===== src/rtl/sram_arb_pkg.sv =====
// Shared types and defaults for the two-client SRAM round-robin controller.
package sram_arb_pkg;

  localparam int DEFAULT_DATA_W = 50;
  localparam int DEFAULT_ADDR_W = 5;
  localparam int DEFAULT_DEPTH  = 32;
  localparam int NUM_CLIENTS    = 2;

  typedef enum logic {
    S_INIT = 1'b0,
    S_RUN  = 1'b1
  } state_e;

endpackage


===== src/rtl/rr_arb2.sv =====
// Two-way round-robin picker. The pointer names the client preferred when
// both are eligible; after any accepted grant it moves to the other client.
module rr_arb2 (
  input  logic       clock_i,
  input  logic       reset_i,
  input  logic [1:0] eligible_i,
  input  logic       accept_i,
  output logic [1:0] grant_o
);

  logic ptr_q, ptr_d;

  // Pick one eligible client; contention is resolved by the pointer.
  always_comb begin
    grant_o = 2'b00;
    unique case (eligible_i)
      2'b01:   grant_o = 2'b01;
      2'b10:   grant_o = 2'b10;
      2'b11:   grant_o = ptr_q ? 2'b10 : 2'b01;
      default: grant_o = 2'b00;
    endcase
  end

  // Move the preference away from whichever client just won.
  always_comb begin
    ptr_d = ptr_q;
    if (accept_i && (grant_o != 2'b00)) begin
      ptr_d = ~grant_o[1];
    end
  end

  // Pointer register, back to client 0 on reset.
  always_ff @(posedge clock_i) begin
    if (reset_i) begin
      ptr_q <= 1'b0;
    end else begin
      ptr_q <= ptr_d;
    end
  end

endmodule


===== src/rtl/sram1rw_arbiter.sv =====
// Round-robin front end for one single-port SRAM macro shared by two clients.
// Clears the array after reset, then grants at most one access per cycle.
// Read data comes back from the macro one cycle after the grant and is parked
// in a per-client response register until that client takes it.
module sram1rw_arbiter
  import sram_arb_pkg::*;
#(
  parameter int                DATA_W     = DEFAULT_DATA_W,
  parameter int                ADDR_W     = DEFAULT_ADDR_W,
  parameter int                DEPTH      = DEFAULT_DEPTH,
  parameter bit                INIT_EN    = 1'b1,
  parameter logic [DATA_W-1:0] INIT_VALUE = '0
) (
  input  logic                          clock,
  input  logic                          reset,
  input  logic [NUM_CLIENTS-1:0]        req_valid,
  output logic [NUM_CLIENTS-1:0]        req_ready,
  input  logic [NUM_CLIENTS-1:0]        req_we,
  input  logic [NUM_CLIENTS*ADDR_W-1:0] req_addr,
  input  logic [NUM_CLIENTS*DATA_W-1:0] req_wdata,
  output logic [NUM_CLIENTS-1:0]        resp_valid,
  input  logic [NUM_CLIENTS-1:0]        resp_ready,
  output logic [NUM_CLIENTS*DATA_W-1:0] resp_rdata,
  output logic                          init_done,
  output logic                          sram_csb,
  output logic                          sram_web,
  output logic                          sram_oeb,
  output logic [ADDR_W-1:0]             sram_a,
  output logic [DATA_W-1:0]             sram_i,
  input  logic [DATA_W-1:0]             sram_o
);

  localparam logic [ADDR_W-1:0] LAST_ADDR = ADDR_W'(DEPTH - 1);

  state_e                        state_q, state_d;
  logic [ADDR_W-1:0]             initCnt_q, initCnt_d;
  logic                          inflightValid_q, inflightValid_d;
  logic                          inflightOwner_q, inflightOwner_d;
  logic [NUM_CLIENTS-1:0]        respValid_q, respValid_d;
  logic [NUM_CLIENTS*DATA_W-1:0] respData_q, respData_d;
  logic [ADDR_W-1:0]             addrHold_q;
  logic [DATA_W-1:0]             dataHold_q;

  logic                   runActive;
  logic [NUM_CLIENTS-1:0] pendBlock;
  logic [NUM_CLIENTS-1:0] eligible;
  logic [NUM_CLIENTS-1:0] grant;
  logic                   winner;
  logic                   selWe;
  logic [ADDR_W-1:0]      selAddr;
  logic [DATA_W-1:0]      selData;
  logic                   csb, web, oeb;
  logic [ADDR_W-1:0]      addrOut;
  logic [DATA_W-1:0]      dataOut;

  // A client may read only when nothing of its own is outstanding, except that
  // a held response being consumed this very cycle frees the slot immediately.
  always_comb begin
    pendBlock = '0;
    eligible  = '0;
    runActive = (state_q == S_RUN) && !reset;
    for (int p = 0; p < NUM_CLIENTS; p++) begin
      pendBlock[p] = (inflightValid_q && (inflightOwner_q == 1'(p))) ||
                     (respValid_q[p] && !resp_ready[p]);
      eligible[p]  = runActive && req_valid[p] && (req_we[p] || !pendBlock[p]);
    end
  end

  rr_arb2 u_arb (
    .clock_i    (clock),
    .reset_i    (reset),
    .eligible_i (eligible),
    .accept_i   (runActive),
    .grant_o    (grant)
  );

  assign winner  = grant[1];
  assign selWe   = winner ? req_we[1] : req_we[0];
  assign selAddr = winner ? req_addr[2*ADDR_W-1:ADDR_W] : req_addr[ADDR_W-1:0];
  assign selData = winner ? req_wdata[2*DATA_W-1:DATA_W] : req_wdata[DATA_W-1:0];

  // Sequencing of the clear pass and driving the macro for the granted access.
  always_comb begin
    state_d         = state_q;
    initCnt_d       = initCnt_q;
    inflightValid_d = 1'b0;
    inflightOwner_d = inflightOwner_q;
    csb             = 1'b1;
    web             = 1'b1;
    oeb             = 1'b1;
    addrOut         = addrHold_q;
    dataOut         = dataHold_q;
    unique case (state_q)
      S_INIT: begin
        csb       = 1'b0;
        web       = 1'b0;
        addrOut   = initCnt_q;
        dataOut   = INIT_VALUE;
        initCnt_d = initCnt_q + 1'b1;
        if (initCnt_q == LAST_ADDR) begin
          state_d   = S_RUN;
          initCnt_d = '0;
        end
      end
      S_RUN: begin
        if (grant != '0) begin
          csb     = 1'b0;
          web     = !selWe;
          oeb     = selWe;
          addrOut = selAddr;
          dataOut = selData;
          if (!selWe) begin
            inflightValid_d = 1'b1;
            inflightOwner_d = winner;
          end
        end
      end
      default: state_d = S_INIT;
    endcase
    if (reset) begin
      csb     = 1'b1;
      web     = 1'b1;
      oeb     = 1'b1;
      addrOut = '0;
      dataOut = '0;
    end
  end

  // Response buffers: capture macro output for the in-flight owner, clear on
  // handshake. Capture wins because a new read cannot overlap a held one.
  always_comb begin
    respValid_d = respValid_q;
    respData_d  = respData_q;
    for (int p = 0; p < NUM_CLIENTS; p++) begin
      if (respValid_q[p] && resp_ready[p]) begin
        respValid_d[p] = 1'b0;
      end
      if (inflightValid_q && (inflightOwner_q == 1'(p))) begin
        respValid_d[p]                = 1'b1;
        respData_d[p*DATA_W +: DATA_W] = sram_o;
      end
    end
  end

  // State registers; reset drops any in-flight read and restarts the clear.
  always_ff @(posedge clock) begin
    if (reset) begin
      state_q         <= INIT_EN ? S_INIT : S_RUN;
      initCnt_q       <= '0;
      inflightValid_q <= 1'b0;
      inflightOwner_q <= 1'b0;
      respValid_q     <= '0;
      respData_q      <= '0;
      addrHold_q      <= '0;
      dataHold_q      <= '0;
    end else begin
      state_q         <= state_d;
      initCnt_q       <= initCnt_d;
      inflightValid_q <= inflightValid_d;
      inflightOwner_q <= inflightOwner_d;
      respValid_q     <= respValid_d;
      respData_q      <= respData_d;
      addrHold_q      <= addrOut;
      dataHold_q      <= dataOut;
    end
  end

  assign req_ready  = grant;
  assign resp_valid = respValid_q;
  assign resp_rdata = respData_q;
  assign init_done  = INIT_EN ? ((state_q == S_RUN) && !reset) : 1'b1;
  assign sram_csb   = csb;
  assign sram_web   = web;
  assign sram_oeb   = oeb;
  assign sram_a     = addrOut;
  assign sram_i     = dataOut;

endmodule


===== config.mk =====
export PLATFORM = asap7
export DESIGN_NAME = sram1rw_arbiter
export DESIGN_NICKNAME = d
export VERILOG_FILES = /design/src/rtl/sram_arb_pkg.sv /design/src/rtl/rr_arb2.sv /design/src/rtl/sram1rw_arbiter.sv
export SDC_FILE = /design/constraint.sdc
export NUM_CORES = 1
export LEC_CHECK = 0
export ABC_CLOCK_PERIOD_IN_PS = 310
export BUFFER_PORTS_ARGS = -buffer_cell BUFx4_ASAP7_75t_R
export CAP_MARGIN = 25
export CORE_UTILIZATION = 25
export CORNER = BC
export DETAILED_ROUTE_END_ITERATION = 7
export GPL_ROUTABILITY_DRIVEN = 0
export SETUP_SLACK_MARGIN = 5.0
export SYNTH_ARGS = -nofsm -noshare
export SYNTH_HDL_FRONTEND = slang
export SYNTH_SLANG_ARGS = --single-unit

===== constraint.sdc =====
# times in ps, capacitances in fF
create_clock -name clock -period 310 [get_ports clock]
set_input_delay 46.5 -clock clock [delete_from_list [all_inputs] [get_ports clock]]
set_output_delay 46.5 -clock clock [all_outputs]
set_load 1 [all_outputs]

**After elaboration in Yosys (flattened, before gate mapping)**

Index checks and enable logic that the tools add are counted.

- Multiplexer cells: 28
- Bitwise logic cells: 5
- $add $sub $neg: 1
- Reduce and logical (&&, ||, !) cells: 27
- Equality and inequality tests: 4

Operator list:

| cell | number |
|---|---|
| $mux W50 | 3 |
| $pmux W50 S2 | 1 |
| $mux W5 | 4 |
| $mux W1 | 15 |
| $logic_and A1 B1 Y1 | 12 |
| $pmux W5 S2 | 1 |
| $logic_not A1 Y1 | 6 |
| $pmux W2 S3 | 1 |
| $reduce_bool A2 Y1 | 3 |
| $add A5 B1 Y5 const B | 1 |
| $eq A5 B5 Y1 const B | 1 |
| $not A1 Y1 | 5 |
| $eq A2 B2 Y1 const B | 2 |
| $logic_or A1 B1 Y1 | 4 |
| $pmux W1 S2 | 2 |
| $reduce_and A3 Y1 | 1 |
| $reduce_or A3 Y1 | 1 |
| $eq A2 B1 Y1 const B | 1 |
| $mux W2 | 1 |

- Logic and storage cells: 76
- Output and inout port bits: 163
- Register bits: 166
- Bits of input ports: 168

**Logic depth before layout (Yosys ltp)**

Gate-level depths: netlist (run 1).

- Depth in word-level cells: 13
- Gate-level depth with buffers: 9
- Depth with buffers taken out: 7

**Hierarchy**

Synthesis (run 1) repeated with hierarchy kept, for this count alone.

- Cell total of the unflattened synthesis: 889
- Area total of the unflattened synthesis: 114.788 um2

Modules (own cells, without submodules):

| module | times used | cells each | seq. area each (um2) | area each (um2) |
|---|---|---|---|---|
| sram1rw_arbiter | 1 | 881 | 48.114 | 113.884 |
| rr_arb2 | 1 | 8 | 0.292 | 0.904 |

**Least setup slack after synthesis (run 1)**

Ideal clock, no wire load.

- Path kind: input port to output port
- From: input port reset
- To: output port sram_i[0]
- Cell stages on the path: 9
- Data required time: 263.5 ps
- Arrival time: 204.6 ps
- Setup slack: 58.9 ps
- Path buffers: 3
- Path through: BUFx3 OR2x6 INVx3 NAND2x1 AO21x2 AND2x4 BUFx3 BUFx2 OA211x2

- Cells in the longest elaborated chain, start to end: 10
- Elaborated cells on any way between the ends: 15
- Those cells by class: eq/ne (3); mux (5); reduce/logical (7)

Ends and longest elaborated chain:

| item | RTL line | text |
|---|---|---|
| start: declaration | sram1rw_arbiter.sv:15 | `input logic reset,` |
| $logic_not A1 Y1 | sram1rw_arbiter.sv:61 | `runActive = (state_q == S_RUN) && !reset;` |
| $logic_and A1 B1 Y1 | sram1rw_arbiter.sv:61 |  |
| $logic_and A1 B1 Y1 (2 in a row) | sram1rw_arbiter.sv:65 | `eligible[p] = runActive && req_valid[p] && (req_we[p] \|\| !pendBlock[p]);` |
| $eq A2 B2 Y1 / $eq A2 B1 Y1 (equally long branches) | rr_arb2.sv:16 | `unique case (eligible_i)` |
| $pmux W2 S3 | rr_arb2.sv:16 |  |
| $mux W50 / $reduce_bool A2 Y1 (equally long branches) | sram1rw_arbiter.sv:80, sram1rw_arbiter.sv:106 |  |
| $mux W50 | sram1rw_arbiter.sv:106 | `if (grant != '0) begin` |
| $pmux W50 S2 | sram1rw_arbiter.sv:93 | `unique case (state_q)` |
| $mux W50 (*) | sram1rw_arbiter.sv:120 | `if (reset) begin` |
| end: declaration | sram1rw_arbiter.sv:29 | `output logic [DATA_W-1:0] sram_i,` |

Mark *: on every way between the ends. The rest lies on a longest branch, timed or not.

**Worst setup path in the final report (run 1)**

- From: register inflightValid_q
- To: output port sram_a[3]

- Cells in the longest elaborated chain, start to end: 11
- Elaborated cells on any way between the ends: 19
- Those cells by class: eq/ne (3); mux (5); reduce/logical (11)

Ends and longest elaborated chain:

| item | RTL line | text |
|---|---|---|
| start: declaration | sram1rw_arbiter.sv:37 | `logic inflightValid_q, inflightValid_d;` |
| start signal: assignment | sram1rw_arbiter.sv:159 | `inflightValid_q <= inflightValid_d;` |
| $logic_and A1 B1 Y1 | sram1rw_arbiter.sv:63 | `pendBlock[p] = (inflightValid_q && (inflightOwner_q == 1'(p))) \|\|` |
| $logic_or A1 B1 Y1 | sram1rw_arbiter.sv:63 |  |
| $logic_not A1 Y1 | sram1rw_arbiter.sv:65 |  |
| $logic_or A1 B1 Y1 | sram1rw_arbiter.sv:65 |  |
| $logic_and A1 B1 Y1 | sram1rw_arbiter.sv:65 |  |
| $eq A2 B2 Y1 / $eq A2 B1 Y1 (equally long branches) | rr_arb2.sv:16 |  |
| $pmux W2 S3 (*) | rr_arb2.sv:16 |  |
| $mux W5 / $reduce_bool A2 Y1 (equally long branches) | sram1rw_arbiter.sv:79, sram1rw_arbiter.sv:106 |  |
| $mux W5 (*) | sram1rw_arbiter.sv:106 |  |
| $pmux W5 S2 (*) | sram1rw_arbiter.sv:93 |  |
| $mux W5 (*) | sram1rw_arbiter.sv:120 |  |
| end: declaration | sram1rw_arbiter.sv:28 | `output logic [ADDR_W-1:0] sram_a,` |

Marks and branches as above.

==> metrics.log, run 1 <==
[metrics] status: finished with violations
[metrics] violations in the final reports: setup timing
[metrics] parity-gate share of the synthesized area counting xor and xnor cells: 0.001412
[metrics] syn avg cell area: 0.1287 um^2
[metrics] Max Transition Viols Final: 0
[metrics] Clk Tree Root Cell: BUFx8_ASAP7_75t_R
[metrics] die outline area: between 500 and 600 um^2
[metrics] Worst Setup Path Type: register to primary output
[metrics] total count of hold-check failures in the final report: 0
[metrics] port buffer count: 330
[metrics] Post-Route WL: about 3.5 mm
[metrics] sw power: ~0.46 mW
[metrics] Detailed Route Iter0 Violations: ~220
[metrics] number of synthesized register bits: 166
[metrics] core area: between 400 and 500 um^2
[metrics] global-route total usage across every layer: 0.07495
[metrics] global-route wire length before repair: between 4 and 5 mm
[metrics] Least-Margin Pin Slew: ~210 ps
[metrics] TritonCTS clock tree: done
[metrics] Cells after DPL: 1313
[metrics] arithmetic-cell share of the synthesized area counting full adders, half adders and majority gates: 0
[metrics] number of top-level design ports: roughly 330
[metrics] Setup Skew: 10.33 ps
[metrics] post-placement setup slack: ~10 ps
[metrics] switch share: 0.2086
[metrics] clock net sink count: roughly 170
[metrics] 1st-pass router iterations: 4
[metrics] Max H-tree Level: 4
[metrics] Max Root-Sink Buffers: 2
[metrics] clock period minus final worst setup slack: about 330 ps
[metrics] async set-reset flop share out of synthesis: 0
[metrics] share of the cycle needed by the critical path after routing: 1.068
[metrics] Synth warnings: 1
[metrics] Hold Slack: ~3.7 ps
[metrics] effective utilization at floorplan: 0.2535
[metrics] number of endpoints failing setup at the final stage: slightly below 60
[metrics] cell area after placement: approximately 150 um^2
[metrics] Internal Pwr Total: between 1.5 and 2 mW
[metrics] routed len/inst: about 2.5 um
[metrics] via/cell ratio: approximately 6.9
[metrics] combinational cell fraction of total power: 0.062
[metrics] summed instance area of the synthesized netlist: between 100 and 150 um^2
[metrics] final cell count without fillers: between 1000 and 1500
[metrics] clock latency reported for the late side of the worst-skew pair: between 60 and 70 ps
[metrics] Synth-to-Final Area Change: 45.61%
[metrics] total of max-cap violations: 0
[metrics] net count after synthesis: about 1100
[metrics] Die H: around 23 um
[metrics] static leakage power: ~130 nW
[metrics] maximum number of pins on one net before global-route repair: 90
[metrics] Synth top cells by count: 200 x OA211x2_ASAP7_75t_R, 166 x DFFHQNx1_ASAP7_75t_R, 110 x NAND2x1_ASAP7_75t_R
[metrics] share of the yosys chip area belonging to registers: 0.4261
[metrics] required time at the worst-slack endpoint: 264 ps
[metrics] unrepaired setup endpoints after global routing: true
[metrics] dominant combinational cell family by area after synthesis: compound AO/OA/AOI/OAI gates
[metrics] power per cell area: 13190 mW/mm^2
[metrics] post-synthesis cell type with the largest combined area: DFFHQNx1_ASAP7_75t_R
[metrics] Seq pwr share: 0.373
[metrics] remaining routing DRC violations: 0
[metrics] Layout Nets: 1373
[metrics] Yosys top cell area share: 0.4261
[metrics] Finished Cell Area: 165.4 um^2
[metrics] dominant cells by area after synthesis: DFFHQNx1_ASAP7_75t_R 43%, OA211x2_ASAP7_75t_R 21%, NAND2x1_ASAP7_75t_R 8.5%
[metrics] Clock power frac: 0.565
[metrics] Gate Count Post-Synth: 883
[metrics] Worst VDD drop: between 9 and 10 mV
[metrics] floorplan die width: approximately 23 um
[metrics] Num CTS Buffers: 17
[metrics] post-synth cell types: 32
[metrics] half-perimeter wire length after detailed placement: 2.456 mm
[metrics] arrival time worst endpoint: approximately 280 ps
[metrics] count of nets left with antenna violations after detail routing: 0
[metrics] kind of end point of the critical path: primary output
[metrics] most repeated cell in the gate-level netlist after synthesis: OA211x2_ASAP7_75t_R
[metrics] fraction of the mapped netlist area in simple logic gates: 0.1502
[metrics] number of diodes: 0
[metrics] Clk pin slew, worst setup/hold paths: approximately 11 ps
[metrics] compound-gate portion of the synthesized area: 0.3176
[metrics] vias in the first global route: a little under 9000
[metrics] Row Count: 78
[metrics] Main synth FF type: DFFHQNx1_ASAP7_75t_R
[metrics] fraction of layout cells with a size suffix above 1: 0.5279
[metrics] min setup slack post-route: -21.00 ps
[metrics] type of element launching the critical path: register
[metrics] highest fanout seen on the critical path: 7
[metrics] Slew headroom: 0.3390
[metrics] path category of the worst min-delay check: input pin to register
[metrics] global route total overflow: 0
[metrics] total via count in the routed design: approximately 9400
[metrics] peak clock frequency supported by timing: 3.021 GHz
==> stage by stage <==
| stage | utilization | total power, mW | TNS (ps) |
|---|---|---|---|
| 2_1_floorplan | - | 0.8769 | 0 |
| 3_3_place_gp | 0.3305 | 0.9622 | 0 |
| 3_5_place_dp | 0.3305 | 0.9628 | 0 |
| 4_1_cts | 0.3575 | 2.191 | -890.5 |
| 5_1_grt | 0.3692 | 2.232 | -1592 |
| 6_report | 0.3692 | 2.181 | -904.0 |
==> power groups by stage <==
stage | Combinational, mW | Sequential, mW | Clock, mW
global placement | 0.124 | 0.838 | 0
floorplan | 0.0390 | 0.838 | 0
finish | 0.136 | 0.813 | 1.23
detailed placement | 0.125 | 0.838 | 0
CTS | 0.128 | 0.813 | 1.25
global route | 0.141 | 0.812 | 1.28
==> kinds of logic (layout without fill, tap and decap cells) <==
kind of cell / Yosys count / in the layout
xor+xnor: 1 / 1
buf+inv: 196 / 531
flops: 166 / 166
compound gates: 330 / 330
simple gates: 190 / 190
==> placed cells by master (no fill, tap or decap), drive strengths merged, types with 2 or more instances in the layout <==
cell      n
INV     116
BUF     414
OAI22     8
AOI21     2
AOI211    6
AO221     2
NAND2   111
AND2      4
OR2       6
AO21    107
OA211   200
OA21      2
DFFHQN  166
AND3     61
NOR2      4
==> flip-flops by register name (all words and copies together) (netlist names) <==
register,flops
u_arb.ptr_q,1
state_q,1
inflightOwner_q,1
resp_valid,2
addrHold_q,5
resp_rdata,100
inflightValid_q,1
initCnt_q,5
dataHold_q,50
==> what timing repair did <==
item                                    in CTS  in global routing
hold endpoints to repair                     4                  0
setup buffers                                6                 11
hold buffers                                 1                  0
gates cloned                                 3                  8
pin swaps                                   15                 75
resized for setup                           47                119
endpoints found under the setup margin      59                 59
==> worst paths after layout <==
| check | startpoint | cells past startpoint | endpoint | slack (ps) |
|---|---|---|---|---|
| min reg2reg | u_arb.ptr_q | 1 | u_arb.ptr_q | 43 |
| max reg2reg | inflightValid_q | 11 | addrHold_q[3] | 65 |
| min | req_addr[5] | 2 | addrHold_q[0] | 4 |
| max | inflightValid_q | 10 | sram_a[3] | -21 |
==> layout make-up <==
class,instances,area [um^2]
inverter,111,4.957
sequential,166,48.41
clock inverter,6,0.9914
fill,2038,282.6
tap,156,4.549
clock buffer,26,8.515
multi-input combinational,521,53.63
timing repair buffer,388,44.38
==> worst max-delay path, cell delays in order, from the launching register on <==
cell and delay (ps):
DFFHQNx1_ASAP7_75t_R 42, INVx1_ASAP7_75t_R 10, AO22x2_ASAP7_75t_R 24, AO21x2_ASAP7_75t_R 24, BUFx6f_ASAP7_75t_R 16, NAND2x2_ASAP7_75t_R 12, BUFx6f_ASAP7_75t_R 19, BUFx12f_ASAP7_75t_R 16
AOI211x1_ASAP7_75t_R 19, OAI22x1_ASAP7_75t_R 15, BUFx4f_ASAP7_75t_R 17
==> routing by layer <==
layer / routed length (um) / GRT usage / vias up
M5: 100 / 0.02074 / 0
M7: 0 / 0 / -
M1: - / - / 3728
M2: 1321 / 0.1636 / 4966
M4: 639 / 0.06795 / 109
M6: 0 / 0 / 0
M3: 1423 / 0.1222 / 626
Power figures use the tool's default switching activity.
==> run 2: changes to the inputs <==
Settings changed: BUFFER_PORTS_ARGS -buffer_cell BUFx4_ASAP7_75t_R to -buffer_cell BUFx3_ASAP7_75t_R.
==> metrics.log, run 2 (synthesis gave the netlist of run 1 again) <==
[metrics] most frequent cells in the layout: 355 x BUFx3_ASAP7_75t_R, 200 x OA211x2_ASAP7_75t_R, 166 x DFFHQNx1_ASAP7_75t_R
[metrics] path category of the worst min-delay check: input pin to register
[metrics] required time at the worst-slack endpoint: 264 ps
[metrics] kind of cell with the highest combined delay on the critical path: simple AND/OR/NAND/NOR gates
[metrics] number of endpoints failing setup at the final stage: 57
[metrics] most frequent standard cell in the layout excluding fill and tap cells: BUFx3_ASAP7_75t_R
[metrics] Hold Slack: ~3.8 ps
[metrics] TritonCTS clock tree: done
[metrics] cell area after placement: roughly 140 um^2
[metrics] port buffer count: 330
[metrics] min setup slack post-route: -11.66 ps
[metrics] vias in the first global route: about 9000
[metrics] fraction of layout cells with a size suffix above 1: 0.5499
[metrics] global route total overflow: 0
[metrics] power per cell area: ~12000 mW/mm^2
[metrics] Slowest-stage cell, CP: DFFHQNx1_ASAP7_75t_R
[metrics] critical path cell sequence: OA22x2 > OR2x6 > AND3x4 > NAND2x2 > BUFx12f > AO21x1 > OA211x2 > BUFx3
[metrics] peak clock frequency supported by timing: between 3 and 4 GHz
[metrics] Post-Route Utilization: 0.3565
[metrics] floorplan die width: about 23 um
[metrics] Max H-tree Level: 4
[metrics] Post-Route WL: approximately 3.5 mm
[metrics] arrival time worst endpoint: between 200 and 300 ps
[metrics] Max Root-Sink Buffers: 2
[metrics] type of element launching the critical path: register
[metrics] violations in the final reports: setup timing
[metrics] total count of hold-check failures in the final report: 0
[metrics] highest fanout seen on the critical path: 11
[metrics] Highest Signal Layer: M5
[metrics] Finished Cell Area: ~160 um^2
[metrics] Least-Margin Pin Slew: approximately 190 ps
[metrics] Clk pin slew, worst setup/hold paths: 11 ps
[metrics] Cells after DPL: about 1300
[metrics] Clk Tree Root Cell: BUFx8_ASAP7_75t_R
[metrics] core area: about 450 um^2
[metrics] 1st-pass router iterations: 4
[metrics] Max Transition Viols Final: 0
[metrics] worst r2r path cells: 9
[metrics] number of filler instances in the final layout: roughly 2000
[metrics] total of max-cap violations: 0
[metrics] CP peak stage delay: 41 ps
[metrics] share of the cycle needed by the critical path after routing: 1.038
[metrics] status: finished with violations
[metrics] Layout Nets: between 1000 and 1500
[metrics] clock net sink count: around 170
[metrics] number of diodes: 0
[metrics] via/cell ratio: about 7
[metrics] Bufs and invs on worst path: 2
[metrics] clock latency reported for the late side of the worst-skew pair: roughly 61 ps
[metrics] Num CTS Buffers: 17
[metrics] sum of M3 wire segment lengths after detailed routing: ~1.4 mm
[metrics] effective utilization at floorplan: 0.2535
[metrics] unrepaired setup endpoints after global routing: true
[metrics] global-route total usage across every layer: 0.07677
[metrics] routed length on M4: 647 um
[metrics] Row Count: a little under 80
[metrics] kind of end point of the critical path: primary output
[metrics] Levels on crit path: 8
[metrics] count of nets left with antenna violations after detail routing: 0
[metrics] total via count in the routed design: roughly 9700
[metrics] Die H: between 20 and 25 um
[metrics] Synth-to-Final Area Change: 40.61%
[metrics] global-route wire length before repair: between 5 and 6 mm
[metrics] remaining routing DRC violations: 0
[metrics] WL M2: around 1.3 mm
[metrics] instance count along the most critical hold path: 2
[metrics] clock period minus final worst setup slack: between 300 and 400 ps
[metrics] Slew headroom: 0.4029
[metrics] routed len/inst: around 2.5 um
[metrics] Worst VDD drop: 8.951 mV
[metrics] half-perimeter wire length after detailed placement: between 2 and 2.5 mm
[metrics] Setup Skew: ~4.4 ps
[metrics] final cell count without fillers: 1409
[metrics] Worst Setup Path Type: register to primary output
[metrics] die outline area: ~540 um^2
[metrics] max reg flops: 100
[metrics] number of top-level design ports: approximately 330
[metrics] static leakage power: roughly 120 nW
[metrics] Detailed Route Iter0 Violations: between 200 and 250
[metrics] maximum number of pins on one net before global-route repair: 86
==> run 2: cell count changes in the layout (fill, tap and decap cells not counted), sizes merged <==
cell / delta
INV: +1
BUF: +30
CKINVDC: +1
NAND2: +1
AND2: +2
==> run 2: worst register-to-register path, delay by kind of cell, from the launching register on <==
family	cells	stage delay, ps
AND/OR/NAND/NOR	3	72
AO/OA/AOI/OAI	3	55
buffers and inverters	3	52
flip-flops	1	41
==> run 2: repair_timing <==
action / CTS / global route
setup buffers: 13 / 6
hold buffers: 28 / 3
pin swaps: 19 / 12
endpoints found under the setup margin: 59 / 59
cloned: 16 / 2
gates resized for setup: 45 / 22
hold endpoints to repair: 51 / 5
==> run 2: metal layers <==
layer	vias up	track usage
M1	3800	-
M2	5090	0.1658
M3	703	0.1288
M4	111	0.06349
M5	0	0.02469
M6	0	0
M7	-	0
==> run 2: cell type report <==
class | instances | area, um^2 | area share
clock buffer | 24 | 6.882 | 0.04308
tap | 156 | 4.549 | 0.02848
clock inverter | 8 | 1.283 | 0.008032
sequential | 166 | 48.41 | 0.3030
timing repair buffer | 420 | 38.84 | 0.2432
inverter | 111 | 5.001 | 0.03131
multi-input combinational | 524 | 54.78 | 0.3429
==> run 2: worst paths after layout <==
check | start | to | slack [ps]
setup / recovery | inflightValid_q | sram_i[29] | -12
hold reg to reg | initCnt_q[2] | addrHold_q[2] | 41
setup reg to reg | inflightValid_q | addrHold_q[1] | 75
hold / removal | sram_o[33] | resp_rdata[83] | 4
==> run 2: per-stage QoR <==
step                TNS (ps)  total power, mW  setup slack, ps
floorplan                  0           0.8769            58.92
global placement           0           0.9503            18.79
detailed placement         0           0.9509            15.62
CTS                   -471.1            2.003           -11.18
global route           -1155            2.035           -23.71
finish                -429.2            1.988           -11.66
==> run 2: where the power goes <==
part           leakage [nW]  switching [mW]  internal, mW
Combinational          86.4          0.0485        0.0780
Clock                  7.56           0.393         0.654
Sequential             27.4         0.00199         0.812
Total                   121           0.444          1.54
==> run 3: changes to the inputs <==
Settings changed: ABC_AREA set to 1.
==> metrics.log, run 3 <==
[metrics] required time at the worst-slack endpoint: 264 ps
[metrics] global-route wire length before repair: 5.147 mm
[metrics] most repeated cell in the gate-level netlist after synthesis: OA21x2_ASAP7_75t_R
[metrics] Synth-to-Final Area Change: 46.16%
[metrics] kind of end point of the critical path: primary output
[metrics] vias in the first global route: 9300
[metrics] Max Transition Viols Final: 0
[metrics] violations in the final reports: setup timing
[metrics] number of filler instances in the final layout: 2152
[metrics] Post-Route Utilization: 0.3673
[metrics] highest fanout seen on the critical path: 8
[metrics] total of max-cap violations: 0
[metrics] Main synth FF type: DFFHQNx1_ASAP7_75t_R
[metrics] Detailed Route Iter0 Violations: around 180
[metrics] global route total overflow: 0
[metrics] number of synthesized register bits: around 170
[metrics] routed len/inst: roughly 2.4 um
[metrics] min setup slack post-route: -4.047 ps
[metrics] share of the cycle needed by the critical path after routing: 1.013
[metrics] remaining routing DRC violations: 0
[metrics] maximum number of pins on one net before global-route repair: between 70 and 80
[metrics] Slew headroom: 0.4639
[metrics] number of top-level design ports: 331
[metrics] dominant cells by area after synthesis: DFFHQNx1_ASAP7_75t_R 42%, OA21x2_ASAP7_75t_R 18%, AOI21x1_ASAP7_75t_R 11%
[metrics] die outline area: about 550 um^2
[metrics] Clk pin slew, worst setup/hold paths: ~10 ps
[metrics] final cell count without fillers: 1489
[metrics] arrival time worst endpoint: roughly 270 ps
[metrics] fraction of layout cells with a size suffix above 1: 0.5898
[metrics] via/cell ratio: around 6.7
[metrics] worst reg2reg startpoint: inflightOwner_q
[metrics] type of element launching the critical path: register
[metrics] Least-Margin Pin Slew: 171.5 ps
[metrics] worst r2r path cells: 6
[metrics] status: finished with violations
[metrics] Cells after DPL: approximately 1300
[metrics] Slowest-stage cell, CP: DFFHQNx1_ASAP7_75t_R
[metrics] Synth top cells by count: 206 x OA21x2_ASAP7_75t_R, 166 x DFFHQNx1_ASAP7_75t_R, 119 x INVx1_ASAP7_75t_R
[metrics] Setup Skew: between 3 and 4 ps
[metrics] CP peak stage delay: between 40 and 50 ps
[metrics] global-route total usage across every layer: 0.07591
[metrics] Clk Tree Root Cell: BUFx8_ASAP7_75t_R
[metrics] instance count along the most critical hold path: 3
[metrics] port buffer count: 330
[metrics] Worst VDD drop: between 7 and 8 mV
[metrics] summed instance area of the synthesized netlist: between 100 and 150 um^2
[metrics] unrepaired setup endpoints after global routing: true
[metrics] share of the yosys chip area belonging to registers: 0.4223
[metrics] Worst Setup Path Type: register to primary output
[metrics] floorplan die width: approximately 23 um
[metrics] register cell area after layout: around 48 um^2
[metrics] Yosys top cell area share: 0.4223
[metrics] terminus of the critical flop-to-flop path: resp_rdata[9]
[metrics] most frequent standard cell in the layout excluding fill and tap cells: BUFx3_ASAP7_75t_R
[metrics] core area: between 400 and 500 um^2
[metrics] static leakage power: approximately 130 nW
[metrics] Synth warnings: 1
[metrics] Max Root-Sink Buffers: 2
[metrics] startpoint of the most critical hold path: req_wdata[60]
[metrics] Post-Route WL: roughly 3.5 mm
[metrics] path category of the worst min-delay check: input pin to register
[metrics] Power, Total: ~2 mW
[metrics] async set-reset flop share out of synthesis: 0
[metrics] half-perimeter wire length after detailed placement: about 2.4 mm
[metrics] multi-input gate area in the final layout: roughly 56 um^2
[metrics] number of endpoints failing setup at the final stage: 14
[metrics] Num CTS Buffers: 17
[metrics] most common cell type on the critical path: NAND2x2_ASAP7_75t_R
[metrics] Hold Path End: dataHold_q[10]
[metrics] Gate Count Post-Synth: 893
[metrics] post-synth cell types: 22
[metrics] Layout Nets: between 1000 and 1500
[metrics] post-placement setup slack: around 15 ps
[metrics] power per cell area: ~12000 mW/mm^2
[metrics] net count after synthesis: 1061
[metrics] TritonCTS clock tree: done
[metrics] peak clock frequency supported by timing: 3.184 GHz
[metrics] Row Count: 79
[metrics] Max H-tree Level: 4
[metrics] count of nets left with antenna violations after detail routing: 0
[metrics] critical path cell sequence: INVx2 > NOR2x1 > OAI21x1 > NAND2x2 > NAND2x2 > INVx5 > BUFx4f > AO21x2 > AOI21x1 > BUFx3
[metrics] clock latency reported for the late side of the worst-skew pair: just over 60 ps
[metrics] total via count in the routed design: between 9000 and 10000
[metrics] most frequent cells in the layout: 400 x BUFx3_ASAP7_75t_R, 206 x OA21x2_ASAP7_75t_R, 166 x DFFHQNx1_ASAP7_75t_R
[metrics] max reg flops: 100
[metrics] clock period minus final worst setup slack: 314.0 ps
[metrics] effective utilization at floorplan: 0.2513
[metrics] Die H: around 23 um
[metrics] flop2flop setup slack: approximately 90 ps
[metrics] total count of hold-check failures in the final report: 0
[metrics] post-synthesis cell type with the largest combined area: DFFHQNx1_ASAP7_75t_R
[metrics] number of diodes: 0
[metrics] clock net sink count: 166
[metrics] syn avg cell area: 0.1284 um^2
[metrics] 1st-pass router iterations: 3
run 3: per-layer routing:
layer  vias up  wire, um  track usage
M1        3847         -            -
M2        5268      1327       0.1559
M3         590      1632       0.1428
M4         262       291      0.03237
M5           0       291      0.04392
M6           0         0            0
M7           -         0            0
run 3: layout make-up:
cell class	count	area share
Sequential cell	166	0.2889
Clock buffer	23	0.03986
Tap cell	158	0.02750
Inverter	124	0.03359
Clock inverter	7	0.005221
Timing Repair Buffer	481	0.2696
Multi-Input combinational cell	530	0.3353
run 3: worst max-delay path: cells and delay by family (launching register included):
family / cells / cell delay, ps
DFF: 1 / 45
buffers and inverters: 4 / 63
AOI/OAI and AO/OA: 3 / 55
and+or+nand+nor: 3 / 37
run 3: metrics by stage:
stage                     hold slack, ps  TNS (ps)  cell area [um^2]
after floorplan                    41.04         0             114.6
after global placement             42.21         0             144.8
after detailed placement           42.55         0             144.8
after CTS                         0.3094    -95.02             162.9
after global routing              0.1370    -653.1             167.5
final                              4.341    -24.38             167.5
run 3: kinds of logic after synthesis:
group	share of synthesized area
compound gates	0.4485
buf+inv	0.09819
flops	0.4223
simple gates	0.03104
run 3: timing repair:
item,CTS,global route
hold buffers,38,6
pin swaps,52,49
gates resized for setup,92,46
setup buffers,49,23
cloned,8,6
setup endpoints to repair,60,58
endpoints found under the hold margin,38,6
run 3: report_power, final:
| part | total, mW | switching, mW | internal [mW] |
|---|---|---|---|
| Sequential | 0.812 | 0.000730 | 0.812 |
| Combinational | 0.182 | 0.0681 | 0.114 |
| Clock | 1.01 | 0.378 | 0.633 |
| Total | 2.01 | 0.447 | 1.56 |
run 3: worst max path at each step:
stage,end,start
finish,sram_i[18],inflightOwner_q
global route,sram_i[14],inflightOwner_q
CTS,sram_i[37],inflightOwner_q
detailed placement,sram_a[0],reset
global placement,sram_a[0],reset
floorplan,sram_a[1],reset
